File: config.mk
export PLATFORM = ihp-sg13g2
export DESIGN_NAME = armleocpu_jtag_dtm
export DESIGN_NICKNAME = d
export VERILOG_FILES = /design/src/rtl/armleocpu_jtag_dtm.sv
export SDC_FILE = /design/constraint.sdc
export NUM_CORES = 1
export LEC_CHECK = 0
export ABC_AREA = 1
export BUFFER_PORTS_ARGS = -buffer_cell sg13g2_buf_2
export CORE_ASPECT_RATIO = 0.6
export CORE_UTILIZATION = 35
export DETAILED_ROUTE_END_ITERATION = 8
export PLACE_DENSITY = 0.56
export SETUP_SLACK_MARGIN = 0.1
export SYNTH_ARGS = -nofsm -noshare
export SYNTH_HDL_FRONTEND = slang
export SYNTH_SLANG_ARGS = --single-unit
File: constraint.sdc
create_clock -name clk -period 1.5 [get_ports clk]
set_clock_uncertainty 0.15 [all_clocks]
set_input_delay 0.3 -clock clk [delete_from_list [all_inputs] [get_ports clk]]
set_output_delay 0.3 -clock clk [all_outputs]
set_load 0.005 [all_outputs]
File: src/rtl/armleocpu_jtag_dtm.sv
//==============================================================================
// armleocpu_jtag_dtm : RISC-V JTAG DTM (IDCODE/DTMCS/DMI/BYPASS DRs, DMI master)
// Optional IDCODE register enabled by ARMLEOCPU_JTAG_DTM_IDCODE_EN. Revision 1.0
//==============================================================================
`default_nettype none

module armleocpu_jtag_dtm #(
    parameter int          IR_LENGTH    = 5,
    parameter int          ABITS        = 7,
    parameter logic [31:0] IDCODE_VALUE = 32'h0000_0001
) (
    input  logic                 clk,
    input  logic                 rst,
    input  logic                 tck_rise_i,
    input  logic [IR_LENGTH-1:0] ir_i,
    input  logic                 capture_dr_i,
    input  logic                 shift_dr_i,
    input  logic                 update_dr_i,
    input  logic                 td_i,
    output logic                 tdo_o,
    output logic                 dmi_req_valid_o,
    input  logic                 dmi_req_ready_i,
    output logic [ABITS-1:0]     dmi_req_addr_o,
    output logic [31:0]          dmi_req_data_o,
    output logic [1:0]           dmi_req_op_o,
    input  logic                 dmi_resp_valid_i,
    output logic                 dmi_resp_ready_o,
    input  logic [31:0]          dmi_resp_data_i,
    input  logic                 dmi_resp_err_i
);

    localparam int         W_DMI       = ABITS + 34;
    localparam logic [5:0] ABITS6      = 6'(ABITS);
    localparam logic [1:0] SEL_BYPASS  = 2'd0;
    localparam logic [1:0] SEL_IDCODE  = 2'd1;
    localparam logic [1:0] SEL_DTMCS   = 2'd2;
    localparam logic [1:0] SEL_DMI     = 2'd3;
    localparam logic [1:0] OP_READ     = 2'd1;
    localparam logic [1:0] OP_WRITE    = 2'd2;
    localparam logic [1:0] STAT_FAILED = 2'd2;
    localparam logic [1:0] STAT_BUSY   = 2'd3;

    typedef enum logic [1:0] {
        ST_IDLE = 2'd0,
        ST_REQ  = 2'd1,
        ST_RESP = 2'd2
    } state_t;

    logic [4:0]       ir5;
    logic [1:0]       sel;
    logic [31:0]      dtmcs_val;
    state_t           state_q, state_d;
    logic [W_DMI-1:0] sr_q, sr_d;
    logic [1:0]       sticky_q, sticky_d;
    logic [ABITS-1:0] addr_q, addr_d;
    logic [31:0]      data_q, data_d;
    logic [1:0]       op_q, op_d;
    logic [31:0]      last_data_q, last_data_d;
    logic             drain_q, drain_d;
    logic             req_valid_q, resp_ready_q;

    if (IR_LENGTH >= 5) begin : g_ir_trunc
        assign ir5 = ir_i[4:0];
    end else begin : g_ir_pad
        assign ir5 = {{(5 - IR_LENGTH){1'b0}}, ir_i};
    end

    always_comb begin
        sel = SEL_BYPASS;
        case (ir5)
`ifdef ARMLEOCPU_JTAG_DTM_IDCODE_EN
            5'h01:   sel = SEL_IDCODE;
`endif
            5'h10:   sel = SEL_DTMCS;
            5'h11:   sel = SEL_DMI;
            default: sel = SEL_BYPASS;
        endcase
    end

    assign dtmcs_val = {14'b0, 1'b0, 1'b0, 1'b0, 3'd1, sticky_q, ABITS6, 4'd1};

    always_comb begin
        state_d     = state_q;
        sr_d        = sr_q;
        sticky_d    = sticky_q;
        addr_d      = addr_q;
        data_d      = data_q;
        op_d        = op_q;
        last_data_d = last_data_q;
        drain_d     = drain_q;

        // DM side is resolved first so a same-cycle Update sees the post-response state.
        if (drain_q && dmi_resp_valid_i) begin
            drain_d = 1'b0;
        end
        case (state_q)
            ST_REQ: begin
                if (dmi_req_ready_i) begin
                    state_d = ST_RESP;
                end
            end
            ST_RESP: begin
                if (dmi_resp_valid_i && !drain_q) begin
                    state_d = ST_IDLE;
                    if (op_q == OP_READ) begin
                        last_data_d = dmi_resp_data_i;
                    end
                    if (dmi_resp_err_i && (sticky_q == 2'd0)) begin
                        sticky_d = STAT_FAILED;
                    end
                end
            end
            default: ;
        endcase

        if (tck_rise_i) begin
            if (capture_dr_i) begin
                case (sel)
                    SEL_IDCODE: sr_d = {{(W_DMI - 32){1'b0}}, IDCODE_VALUE};
                    SEL_DTMCS:  sr_d = {{(W_DMI - 32){1'b0}}, dtmcs_val};
                    SEL_DMI: begin
                        if (state_q != ST_IDLE) begin
                            sr_d     = {addr_q, last_data_q, STAT_BUSY};
                            sticky_d = STAT_BUSY;
                        end else begin
                            sr_d = {addr_q, last_data_q, sticky_q};
                        end
                    end
                    default:    sr_d = '0;
                endcase
            end else if (shift_dr_i) begin
                case (sel)
                    SEL_IDCODE, SEL_DTMCS: sr_d = {{(W_DMI - 32){1'b0}}, td_i, sr_q[31:1]};
                    SEL_DMI:               sr_d = {td_i, sr_q[W_DMI-1:1]};
                    default:               sr_d = {{(W_DMI - 1){1'b0}}, td_i};
                endcase
            end else if (update_dr_i) begin
                if (sel == SEL_DTMCS) begin
                    if (sr_q[17]) begin
                        // An already-accepted request still owes a response; swallow it.
                        sticky_d = 2'd0;
                        if (state_d == ST_RESP) begin
                            drain_d = 1'b1;
                        end
                        state_d = ST_IDLE;
                    end else if (sr_q[16]) begin
                        sticky_d = 2'd0;
                    end
                end else if ((sel == SEL_DMI) && (sticky_d == 2'd0) &&
                             ((sr_q[1:0] == OP_READ) || (sr_q[1:0] == OP_WRITE))) begin
                    if (state_d != ST_IDLE) begin
                        sticky_d = STAT_BUSY;
                    end else begin
                        state_d = ST_REQ;
                        addr_d  = sr_q[W_DMI-1:34];
                        data_d  = sr_q[33:2];
                        op_d    = sr_q[1:0];
                    end
                end
            end
        end
    end

    always_ff @(posedge clk) begin
        if (rst) begin
            state_q      <= ST_IDLE;
            sr_q         <= '0;
            sticky_q     <= 2'd0;
            addr_q       <= '0;
            data_q       <= 32'd0;
            op_q         <= 2'd0;
            last_data_q  <= 32'd0;
            drain_q      <= 1'b0;
            req_valid_q  <= 1'b0;
            resp_ready_q <= 1'b0;
        end else begin
            state_q      <= state_d;
            sr_q         <= sr_d;
            sticky_q     <= sticky_d;
            addr_q       <= addr_d;
            data_q       <= data_d;
            op_q         <= op_d;
            last_data_q  <= last_data_d;
            drain_q      <= drain_d;
            req_valid_q  <= (state_d == ST_REQ);
            resp_ready_q <= (state_d == ST_RESP) || drain_d;
        end
    end

    assign tdo_o            = sr_q[0];
    assign dmi_req_valid_o  = req_valid_q;
    assign dmi_req_addr_o   = addr_q;
    assign dmi_req_data_o   = data_q;
    assign dmi_req_op_o     = op_q;
    assign dmi_resp_ready_o = resp_ready_q;

endmodule

`default_nettype wire

==> results of run 1 <==
-- routing by layer --
layer	vias up	global-route usage	part of all wire
Metal1	2825	-	-
Metal4	0	0	0.0094
Metal3	40	0.127	0.49
Metal2	2293	0.152	0.50
Metal5	-	0	0
-- tightest hold or removal path, stage by stage --
cell and delay, ns:
sg13g2_buf_2 0.07, sg13g2_o21ai_1 0.09, sg13g2_a21oi_1 0.03
-- kinds of logic after synthesis --
kind of cell           synth area share
buffers and inverters             0.109
other                          0.000691
AND/OR/NAND/NOR                  0.0926
AO/OA/AOI/OAI                     0.233
flip-flops                        0.565
-- sequential cells by signal, summed over array words and instances (netlist names) --
signal	count
state_q	2
dmi_req_data_o	32
drain_q	1
dmi_req_addr_o	7
dmi_req_valid_o	1
dmi_resp_ready_o	1
dmi_req_op_o	2
last_data_q	32
sticky_q	2
sr_q	41
-- cells in the final DEF, fill, tap and decap left out, types with 2 or more instances in the layout --
| cell | instances |
|---|---|
| sg13g2_nand3_1 | 10 |
| sg13g2_a221oi_1 | 24 |
| sg13g2_nand2b_1 | 3 |
| sg13g2_inv_4 | 3 |
| sg13g2_inv_2 | 2 |
| sg13g2_nor2_2 | 12 |
| sg13g2_buf_4 | 15 |
| sg13g2_buf_16 | 16 |
| sg13g2_nand2_2 | 4 |
| sg13g2_nor2_1 | 46 |
| sg13g2_buf_1 | 69 |
| sg13g2_nor2b_1 | 7 |
| sg13g2_o21ai_1 | 119 |
| sg13g2_buf_2 | 99 |
| sg13g2_tiehi | 121 |
| sg13g2_a21oi_1 | 97 |
| sg13g2_nor3_1 | 2 |
| sg13g2_a21oi_2 | 2 |
| sg13g2_nand2_1 | 36 |
| sg13g2_buf_8 | 48 |
| sg13g2_inv_1 | 95 |
| sg13g2_dfrbpq_2 | 5 |
| sg13g2_dfrbpq_1 | 116 |
| sg13g2_a22oi_1 | 11 |
| sg13g2_dlygate4sd3_1 | 21 |
-- stage by stage --
| stage | setup slack [ns] | instance area [um^2] |
|---|---|---|
| 2_1_floorplan | 0.120 | 11400 |
| 3_3_place_gp | -0.0877 | 12600 |
| 3_5_place_dp | -0.130 | 12600 |
| 4_1_cts | 0.104 | 14500 |
| 5_1_grt | 0.0575 | 14700 |
| 6_report | 0.142 | 14700 |
-- how the worst max path moves through the flow --
stage | startpoint | endpoint
after global placement | ir_i[4] | dmi_req_data_o[14]
final | sr_q[0] | dmi_req_data_o[7]
after CTS | sr_q[0] | dmi_req_data_o[7]
after detailed placement | ir_i[4] | dmi_req_addr_o[2]
after global routing | sr_q[0] | dmi_req_data_o[22]
after floorplan | ir_i[2] | dmi_req_op_o[0]
-- where the power goes --
group | internal, W | switching [W] | total (W)
Combinational | 0.000134 | 0.000200 | 0.000334
Clock | 0.00317 | 0.00125 | 0.00442
Sequential | 0.00443 | 0.0000283 | 0.00446
Total | 0.00773 | 0.00148 | 0.00921
-- repair_timing --
item	4_1_cts	5_1_grt
setup endpoints to repair	18	41
endpoints found under the hold margin	21	0
setup buffers	1	7
pin swaps	1	10
gates resized for setup	2	18
hold buffers	21	0
-- layout make-up --
| type | count | area (um^2) |
|---|---|---|
| clock inverter | 7 | 38.1 |
| sequential | 121 | 5940 |
| fill | 1752 | 14900 |
| clock buffer | 49 | 1500 |
| tie | 121 | 878 |
| inverter | 94 | 544 |
| timing repair buffer | 219 | 2310 |
| multi-input combinational | 375 | 3450 |
==> results by stage, run 1 <==
Outcome:
- The run finished, with violations left.
- The final reports fail on fanout limit.

Final layout:
- The number of antenna cells inserted is 0.
- The fraction of final layout cells with drive strength greater than 1 is 0.210.
- The non-filler instance count after layout is 986.
- The fraction of the core area covered by cells at the end of the flow is 0.497.
- The number of nets in the finished design is 1,028.
- The area growth from synthesis to layout is 39.7%.

Yosys:
- sg13g2_dfrbpq_1 is the most common cell in the netlist.
- After synthesis, the netlist uses 26 different library cells.
- The top flip-flop cell by instance count after synthesis is sg13g2_dfrbpq_1.
- The area share of the largest cell type after synthesis is 0.565.
- For this run, the number of Yosys warnings is 1.
- Ranked by total cell area, the synthesized netlist is headed by sg13g2_dfrbpq_1, sg13g2_o21ai_1, sg13g2_a21oi_1.
- The cell count after synthesis came out at 639.
- After synthesis, the most frequently instantiated cells are sg13g2_dfrbpq_1, sg13g2_o21ai_1, sg13g2_a21oi_1.
- The synthesized netlist occupies a cell area of 0.0105 mm^2.
- The average cell area after synthesis is 16.4 um^2.
- The part of the Yosys area used for sequential elements is 0.565.
- Counting flops and latches in the post-synthesis netlist gives 121.
- The post-synthesis cell type with the largest combined area is sg13g2_dfrbpq_1.

Critical path:
- Counting cells, the worst reg-to-reg path comes to 12.
- The kind of start point of the critical path is a flop.
- In this run the critical register-to-register path is captured at dmi_req_data_o[7].
- The worst endpoint data arrival time is 1.45 ns.
- The endpoint class of the critical path is a flop.
- The slack of the worst reg-to-reg path is 0.14 ns.
- The critical path depth in cells is 12.
- Broken down by cell family, the worst path's largest delay share belongs to simple AND/OR/NAND/NOR gates.
- The largest fanout on the critical path is 8.
- The critical path is of the reg2reg type.
- For this run, the slowest stage of the critical path takes 0.21 ns.
- Traced cell by cell, the critical path runs through nor2_2 -> nor2_2 -> nand2_2 -> inv_1 -> nand2_2 -> nor2_2 -> nand3_1 -> buf_4 -> buf_4 -> buf_8 -> o21ai_1 -> a21oi_1.
- The source of the worst register-to-register timing path is sr_q[0].
- The required arrival time at the worst endpoint is 1.59 ns.
- For this design, the slowest cell found on the critical path is sg13g2_dfrbpq_2.
- The number of buffer and inverter stages on the critical path is 4.
- Counting stages on the worst path, the most repeated cell is sg13g2_nor2_2.

Clock tree:
- After clock tree synthesis, the clock-pin slew on the worst setup and hold paths is 0.02 ns.
- In this run the number of H-tree levels came out at 5.
- The sink count of the clock tree is 121.
- The cell at the root of the clock tree is sg13g2_buf_8.
- The largest buffer count on any clock path is 3.
- The CTS buffer count is 49.
- The later pin in the worst-skew pair is clocked with a latency of 0.37 ns.
- TritonCTS built the clock tree.

Timing:
- Setup repair after global routing could not meet its margin everywhere.
- The hold violation count in the final report is 0.
- Dividing the final minimum period by the clock period gives 0.905.
- The max-fanout violation count was 1.
- The max-slew violation count is 0.
- The final critical delay including setup and external delays is 1.36 ns.
- Setup violations remaining at the end of the flow were counted as 0.
- The worst slew slack as a fraction of its limit is 0.911.
- For the pin with the worst max-slew slack, the measured transition is 0.224 ns.
- The worst hold margin is 0.0122 ns.
- The final setup TNS is 0 ns.
- Based on the critical path, the design can be clocked at up to 737 MHz.

Global route:
- The global router's overall resource usage is 0.0693.
- The via count of the first global-routing pass came to 5,567.
- The initial antenna violation count is 0.
- The leftover overflow at the end of global routing is 0.
- Entering global routing, the biggest net connects 17 pins.
- The wire length of the first global-routing pass is 35,400 um.

Power:
- Power comes to 0.00921 W.
- VDD sags by at most 0.00630 V.
- In this run the power density over the cells is 628 mW/mm^2.
- In this run the static leakage power is 1020 nW.

Route:
- After detailed routing, the number of vias per cell comes to 5.23.
- The total iterations of the first detailed-routing run is 6.
- The detailed-route wire length per cell is 23.0 um.
- The residual DRC count is 0.
- Summing over every cut layer, the via total after detailed routing is 5,158.
- The DRC violation total after the first TritonRoute iteration is 208.
- The antenna violation net count after detailed routing is 0.
- The Metal3 wirelength from detailed routing is 11,100 um.
- For this block, wires on Metal2 add up to 11,300 um.
- The routed design has 22,600 um of wire.
- Detailed routing placed a total of 212 um of wire on Metal4.

Hold path:
- The worst hold path terminates at last_data_q[0].
- The path class of the tightest hold or removal check is in2reg.
- The worst hold path passes through 3 cells.
- In this run the most critical hold path is launched from dmi_resp_data_i[0].

Placed design:
- The wire-length estimate of the detail-placed layout is 17,200 um.
- The count of input and output buffers is 90.
- The cell count after placement is 901.
- The placer's final routability congestion estimate is 0.494.

Floorplanning:
- The row count is 35.
- The die height is 169 um.
- The floorplan step defined a core boundary enclosing 0.0295 mm^2.
- The horizontal die dimension is 259 um.
- The starting density of the core is 0.356.
- The count of inserted tapcells is 0.
- The number of I/O pins is 91.
- The die area is 0.0437 mm^2.

Job:
- The max-capacitance violation count is 0.
Power figures use the tool's default switching activity.
==> inputs of run 2 (changes only) <==
Settings changed: CORE_MARGIN set to 22.
==> run 2 against run 1 <==
Effect of this change: the flow still finishes with violations (fanout limit); setup slack gained 0.016 ns; sequential share of layout area shrank 0.61 points; flip-flop and latch count is the same; sequential power is essentially flat; final area grew 1.5%; final cell count grew 1.5%; register-to-register slack gained 0.02 ns; worst hold slack gained 0.0063 ns; fmax grew 1.2%; critical path type unchanged; clock power is essentially flat; global-route usage shrank 0.28 points; critical path depth shrank 1.
==> results by stage, run 2 (synthesis results as in run 1) <==
Floorplanning:
- The horizontal die dimension is 268 um.
- Pin placement for this block handled 91 I/O pins.
- The die area is 0.0477 mm^2.
- In this run the standard cell core region covers 0.0295 mm^2.
- The count of inserted tapcells is 0.
- The die height is 178 um.
- The starting density of the core is 0.356.
- The floorplan has 35 rows.

Timing:
- Static timing analysis puts the maximum clock frequency at 745 MHz.
- For the finished layout, the period the worst path requires is 1.34 ns.
- The slew at the pin with the worst max-slew slack is 0.223 ns.
- After routing, the total negative slack on setup checks comes to 0 ns.
- The hold violation count in the final report came to 0.
- The worst slew slack as a fraction of its limit is 0.911.
- The max-fanout violation count was 1.
- The max-slew violation count is 0.
- Setup repair after global routing could not meet its margin everywhere.
- The post-route fraction of the period consumed by the critical path is 0.895.
- The final count of negative-setup-slack endpoints is 0.

Critical path:
- The worst endpoint data arrival time is 1.43 ns.
- The source of the worst register-to-register timing path is sr_q[0].
- Among the stages of the critical path, the cell type that occurs most often is sg13g2_nor2_2.
- Together, buffers and inverters on the worst path number 3.
- Of all nets on the critical path, the largest fanout is 7.
- The required arrival time at the worst endpoint is 1.59 ns.
- STA classifies the critical path endpoint as a flop.
- The critical path depth in cells is 11.
- Following the worst setup path forward leads to its endpoint at dmi_req_addr_o[2].
- The category of the most critical setup path is reg2reg.
- The worst register-to-register path has a depth of 11.
- STA classifies the critical path startpoint as a flop.
- On the critical path the largest part of the delay comes from simple AND/OR/NAND/NOR gates.
- The endpoint identified for the worst register-to-register timing path is dmi_req_addr_o[2].
- The signal on the critical path passes through nor2_2 -> nor2_2 -> nand2_2 -> inv_2 -> nand2_2 -> nor2_2 -> nand3_1 -> buf_8 -> buf_2 -> o21ai_1 -> a21oi_1.
- The slowest stage of the critical path belongs to the cell sg13g2_dfrbpq_2.
- The slack of the worst reg-to-reg path is 0.16 ns.
- On the worst path, the slowest cell contributes a delay of 0.20 ns.
- Tracing the worst setup path back leads to its startpoint at sr_q[0].

Route:
- The via density per instance is 5.15.
- Wire segments on Metal4 add up to 118 um in the final route.
- After detailed routing, the wire length on Metal2 is 11,600 um.
- After detailed routing, the average wire length per cell comes to 23.2 um.
- Summed over all layers, the routed wires come to 23,200 um.
- The total iterations of the first detailed-routing run is 4.
- The Metal3 wirelength from detailed routing is 11,500 um.
- The DRC violation total after the first TritonRoute iteration is 159.
- The residual DRC count is 0.
- The final route contains 5,153 vias.
- The detail route stage leaves a number of antenna-violating nets equal to 0.

Final layout:
- After filler insertion, the fill cell instance count of the layout stands at 1,719.
- The number of flip-flops under the largest register name is 41.
- With fillers left out, the area of the finished cells amounts to 0.0149 mm^2.
- The top cell types in the final layout, fill and taps aside, are sg13g2_tiehi, sg13g2_o21ai_1, sg13g2_dfrbpq_1, sg13g2_a21oi_1, sg13g2_buf_2.
- The fraction of final layout cells with drive strength greater than 1 is 0.208.
- The number of antenna diodes in the final layout is 0.
- The layout overhead on the synthesized area is 41.8%.
- Measured on the finished design, the core utilization comes to 0.504.
- At the end of the flow, the number of nets in the layout was 1,043.
- The non-filler instance count after layout is 1,001.
- The commonest non-fill, non-tap cell in the layout is sg13g2_tiehi.
- The top register by number of flip-flops is sr_q.

Global route:
- The first global-routing pass estimated 36,500 um of wire.
- Entering global routing, the biggest net connects 17 pins.
- The via count of the first global-routing pass is 5,548.
- Global routing finished with a remaining overflow of 0.
- The global router's overall resource usage is 0.0665.
- The initial antenna violation count came to 0.

Clock tree:
- The largest buffer count on any clock path is 3.
- The insertion delay to the later sink of the worst-skew pair is 0.37 ns.
- Clock-pin slew was measured on the worst setup and hold paths at 0.03 ns.
- Clock tree synthesis selected as its root buffer the cell sg13g2_buf_8.
- CTS built an H-tree with a depth of 5.
- The CTS buffer count is 49.
- TritonCTS built the clock tree.
- The clock net in this run drives a total of 121 sinks.

Hold path:
- The worst hold path stage count is 3.
- The tightest min-delay check is of the in2reg type.

Placed design:
- Summing all placed instances gives a cell area of 0.0127 mm^2.
- After detailed placement, the design holds a cell count of 903.
- The placer's final routability congestion estimate is 0.529.
- The count of input and output buffers is 90.
- The placed wire-length estimate is 17,600 um.

Power:
- For this design the static power due to leakage is 1020 nW.
- The power per cell area is 623 mW/mm^2.
- IR analysis of the VDD net gives a maximum drop of 0.00738 V.

Job:
- Max-cap violations in this run came to 0.

Outcome:
- The checks that failed: fanout limit.
- The run finished, with violations left.
-- run 2: changes by cell type in the layout (fill, tap and decap cells not counted), sizes merged --
cell,change
buf,+8
dlygate4sd3,+7
-- run 2: how the worst min path moves through the flow --
stage / end / startpoint / slack, ns
after floorplan: last_data_q[0] / last_data_q[0] / 0.12
after detailed placement: dmi_req_data_o[24] / dmi_req_data_o[24] / 0.13
after global routing: drain_q / dmi_resp_valid_i / 0.0001
after CTS: drain_q / dmi_resp_valid_i / 0.007
after global placement: dmi_req_data_o[22] / dmi_req_data_o[22] / 0.13
final: drain_q / dmi_resp_valid_i / 0.02
-- run 2: what timing repair did --
action	4_1_cts	5_1_grt
hold buffers	28	0
endpoints found under the setup margin	1	74
gates cloned	0	0
setup buffers	0	14
endpoints found under the hold margin	28	0
gates resized for setup	3	20
pin swaps	0	8
-- run 2: per-stage QoR --
stage               power [W]  setup slack, ns  hold slack, ns
finish                0.00927            0.158          0.0185
global route          0.00953           0.0326        0.000146
global placement      0.00480          -0.0839           0.125
detailed placement    0.00480          -0.0831           0.128
CTS                   0.00929            0.110         0.00687
floorplan             0.00466            0.120           0.116
-- run 2: tightest hold or removal path, cell delays in order --
cell             delay [ns]
sg13g2_buf_2           0.06
sg13g2_nand2b_1        0.08
sg13g2_a21oi_1         0.06
-- run 2: layer usage --
metal	part of all wire	track usage
Metal3	0.50	0.119
Metal4	0.0051	0
Metal2	0.50	0.150
Metal5	0	0
-- run 2: report_power, final --
group / switching (W) / internal, W
Clock: 0.00128 / 0.00317
Sequential: 0.0000282 / 0.00443
Combinational: 0.000201 / 0.000162
-- run 2: cell type report --
cell class                 instances  area, um^2  share of cell area
timing repair buffer             234        2530               0.170
multi-input combinational        375        3450               0.232
sequential                       121        5930               0.399
clock buffer                      49        1500               0.101
clock inverter                     7        38.1             0.00256
tie                              121         878              0.0590
inverter                          94         546              0.0367
==> inputs of run 3 (changes only) <==
Settings changed: ABC_AREA 1 to unset.
==> run 3 against run 2 <==
Effect of this change: the flow still finishes with violations (fanout limit); critical path type unchanged; die area increased by 3.6%; sequential power is essentially flat; final area increased by 2.1%; wire length is 1.5% higher; area after synthesis up 4.6%; total power fell by 0.37%; register-to-register slack about the same; global-route usage shrank 0.24 points; clock power shrank 0.9%.
==> results by stage, run 3 <==
Critical path:
- The source of the worst register-to-register timing path is state_q[1].
- The category of the most critical setup path is reg2reg.
- The number of buffers and inverters on the critical path is 2.
- On the worst path, the slowest cell contributes a delay of 0.23 ns.
- The source of the critical timing path is state_q[1].
- The family of cells with the greatest summed delay on the critical path is simple AND/OR/NAND/NOR gates.
- The worst setup path is captured at a flop.
- In this run the worst path has a maximum fanout of 8.
- The critical path goes through nor2b_2 -> and3_1 -> nor2_2 -> and4_2 -> buf_8 -> buf_1 -> mux2_1.
- STA puts the critical path data required time at 1.59 ns.
- The worst setup path is launched from a flop.
- The slowest stage of the critical path belongs to the cell sg13g2_and4_2.
- Data on the critical path arrives at its endpoint at 1.43 ns.

Timing:
- The max-fanout violation count is 1.
- The final critical delay including setup and external delays is 1.34 ns.
- Setup repair after global routing left no endpoint under its margin.
- The post-route fraction of the period consumed by the critical path is 0.894.
- In this run the tightest slew margin relative to its limit is 0.920.
- The final count of negative-setup-slack endpoints is 0.
- The maximum clock frequency is 745 MHz.
- The hold violation count in the final report is 0.
- The max-slew violation count is 0.
- Hold is met by 0.0369 ns.
- For the pin with the worst max-slew slack, the measured transition is 0.201 ns.

Global route:
- The via count of the first global-routing pass is 5,523.
- The pin count of the biggest net entering global routing is 17.
- The most crowded layer after global routing is Metal2.
- For this run, the total global-route usage over all layers was measured as 0.0640.
- After global routing the overflow that remains totals 0.
- The initial antenna violation count is 0.
- The first global-routing pass estimated 37,000 um of wire.
- The Metal3 track demand over resource in global routing is 0.104.
- In the global route stage, Metal4 resource usage came out at 0.000437.
- In the global route stage, Metal2 resource usage came out at 0.157.

Clock tree:
- The largest buffer count on any clock path is 3.
- The sink count of the clock tree is 121.
- Clock-pin slew was measured on the worst setup and hold paths at 0.02 ns.
- CTS placed an instance of sg13g2_buf_8 at the clock tree root.
- In this run, CTS created clock tree buffers numbering 49.
- The insertion delay to the later sink of the worst-skew pair is 0.36 ns.
- TritonCTS built the clock tree.
- The H-tree was split into 5 levels.

Yosys:
- Of the synthesized area, sequential elements account for 0.540.
- Ranked by total cell area, the synthesized netlist is headed by sg13g2_dfrbpq_1, sg13g2_mux2_1, sg13g2_nor2b_1.
- sg13g2_dfrbpq_1 takes more of the synthesized area than any other cell.
- The area share of the largest cell type after synthesis is 0.540.
- In this run the mean area of a mapped cell was 18.0 um^2.
- The post-synth design cell area is 0.0110 mm^2.
- The number of synthesized register bits is 121.
- Synthesis instantiated 32 different standard cells from the library.
- The number of cells produced by synthesis is 609.
- By count the netlist is led by sg13g2_dfrbpq_1, sg13g2_nor2b_1, sg13g2_nand2_1.
- The most used flip-flop cell after synthesis is sg13g2_dfrbpq_1.
- The number of warnings reported in the yosys synthesis log is 1.
- By instance count, the leading cell after synthesis is sg13g2_dfrbpq_1.

Power:
- The proportion of total power due to net switching is 0.159.
- The power per cell area is 608 mW/mm^2.
- Of the total power, the clock network draws 0.478.
- Of the total power, combinational logic draws 0.041.
- VDD sags by at most 0.00810 V.
- The switching power is 0.00147 W.
- The proportion of power drawn by flip-flops and latches is 0.482.
- Summed over all cells, the static leakage comes to 1090 nW.
- The internal power is 0.00777 W.

Final layout:
- The fraction of final layout cells with drive strength greater than 1 is 0.193.
- The number of nets in the finished design is 1,002.
- The register with the most flip-flops in the layout has 41 of them.
- With fillers left out, the area of the finished cells amounts to 0.0152 mm^2.
- The fraction of the core area covered by cells at the end of the flow is 0.489.
- In the layout the commonest cells are sg13g2_dfrbpq_1, sg13g2_tiehi, sg13g2_buf_2, sg13g2_nor2b_1, sg13g2_nand2_1.
- The filler cell count in the final layout is 1,823.
- The top register by number of flip-flops is sr_q.
- The area growth from synthesis to layout is 38.4%.
- The repair_antennas step left the layout with diodes totalling 0.

Hold path:
- The path class of the tightest hold or removal check is in2reg.
- In this run the most critical hold path is launched from dmi_resp_valid_i.

Route:
- The antenna violation net count after detailed routing is 0.
- The total vias in the final route is 5,098.
- After detailed routing, the average wire length per cell comes to 24.5 um.
- In this run, the number of DRC markers left after iteration 0 of detailed routing was 159.
- The routed wire length is 23,500 um.
- After detailed routing, the number of vias per cell comes to 5.31.
- In the routed design, unresolved DRC markers number 0.
- The total iterations of the first detailed-routing run is 4.

Placed design:
- The placer's final routability congestion estimate is 0.485.
- Once detailed placement completed, the half-perimeter wirelength came to 18,400 um.
- The area of placed instances is 0.0131 mm^2.
- Buffers placed on the I/O ports in this run total 90.

Outcome:
- The checks that failed: fanout limit.
- The run finished, with violations left.

Floorplanning:
- The flow inserted 0 tap cells.
- In this run the count of I/O pins placed on the die edge is 91.
- The row count is 36.
- The die area is 0.0494 mm^2.
- The die height is 181 um.
- The horizontal die dimension is 273 um.
- The initial utilization of the core area, before any placement, comes to 0.353.
- The area of the placeable core is 0.0311 mm^2.

Job:
- The max-capacitance violation count is 0.
[run 3: cell type report]
type	instances	area, um^2	area share
flip-flops and latches	121	5930	0.390
multi-input cells	431	4390	0.289
repair buffers	226	2420	0.159
clock buffers	49	1500	0.0990
tie cells	121	878	0.0578
clock inverters	7	38.1	0.00251
inverters	5	27.2	0.00179
[run 3: metal layers]
layer	vias to the layer above	wire length [um]
Metal5	-	9
Metal1	2772	-
Metal3	59	10400
Metal2	2265	12800
Metal4	2	315
[run 3: kinds of logic (layout without fill, tap and decap cells)]
group,Yosys count,after routing,synth area share
buf+inv,56,287,0.0592
compound gates,102,102,0.0995
xor+xnor,1,1,0.00132
flops,121,121,0.540
simple gates,277,277,0.215
other cells,1,121,0.000661
mux,51,51,0.0843
[run 3: stage by stage]
step	TNS (ns)	instances	power, W	worst slack [ns]
after CTS	0	960	0.00928	0.126
after global placement	-2.24	871	0.00479	-0.0794
after floorplan	0	729	0.00465	0.103
after global routing	0	960	0.00950	0.0902
after detailed placement	-2.75	871	0.00480	-0.105
final	0	960	0.00924	0.159
[run 3: final timing paths]
kind,end,slack (ns),depth (start not counted)
max,dmi_req_data_o[3],0.16,7
min,dmi_resp_ready_o,0.04,3
min reg2reg,last_data_q[19],0.15,2
max reg2reg,dmi_req_data_o[3],0.16,7
[run 3: repair_timing]
| action | 4_1_cts | 5_1_grt |
|---|---|---|
| hold buffers | 33 | 0 |
| setup buffers | 0 | 0 |
| gates resized for setup | 0 | 1 |
| hold endpoints to repair | 32 | 0 |
| setup endpoints to repair | 0 | 2 |
[run 3: power by group through the flow]
stage | Combinational (W) | Clock (W) | Sequential [W]
after floorplan | 0.000184 | 0 | 0.00447
after global placement | 0.000313 | 0 | 0.00448
after detailed placement | 0.000318 | 0 | 0.00448
after CTS | 0.000373 | 0.00446 | 0.00445
after global routing | 0.000419 | 0.00463 | 0.00445
final | 0.000377 | 0.00441 | 0.00445
[run 3: worst register-to-register path, stage by stage (launching register included)]
cell	delay, ns
sg13g2_dfrbpq_1	0.17
sg13g2_nor2b_2	0.10
sg13g2_and3_1	0.11
sg13g2_nor2_2	0.07
sg13g2_and4_2	0.23
sg13g2_buf_8	0.11
sg13g2_buf_1	0.10
sg13g2_mux2_1	0.17
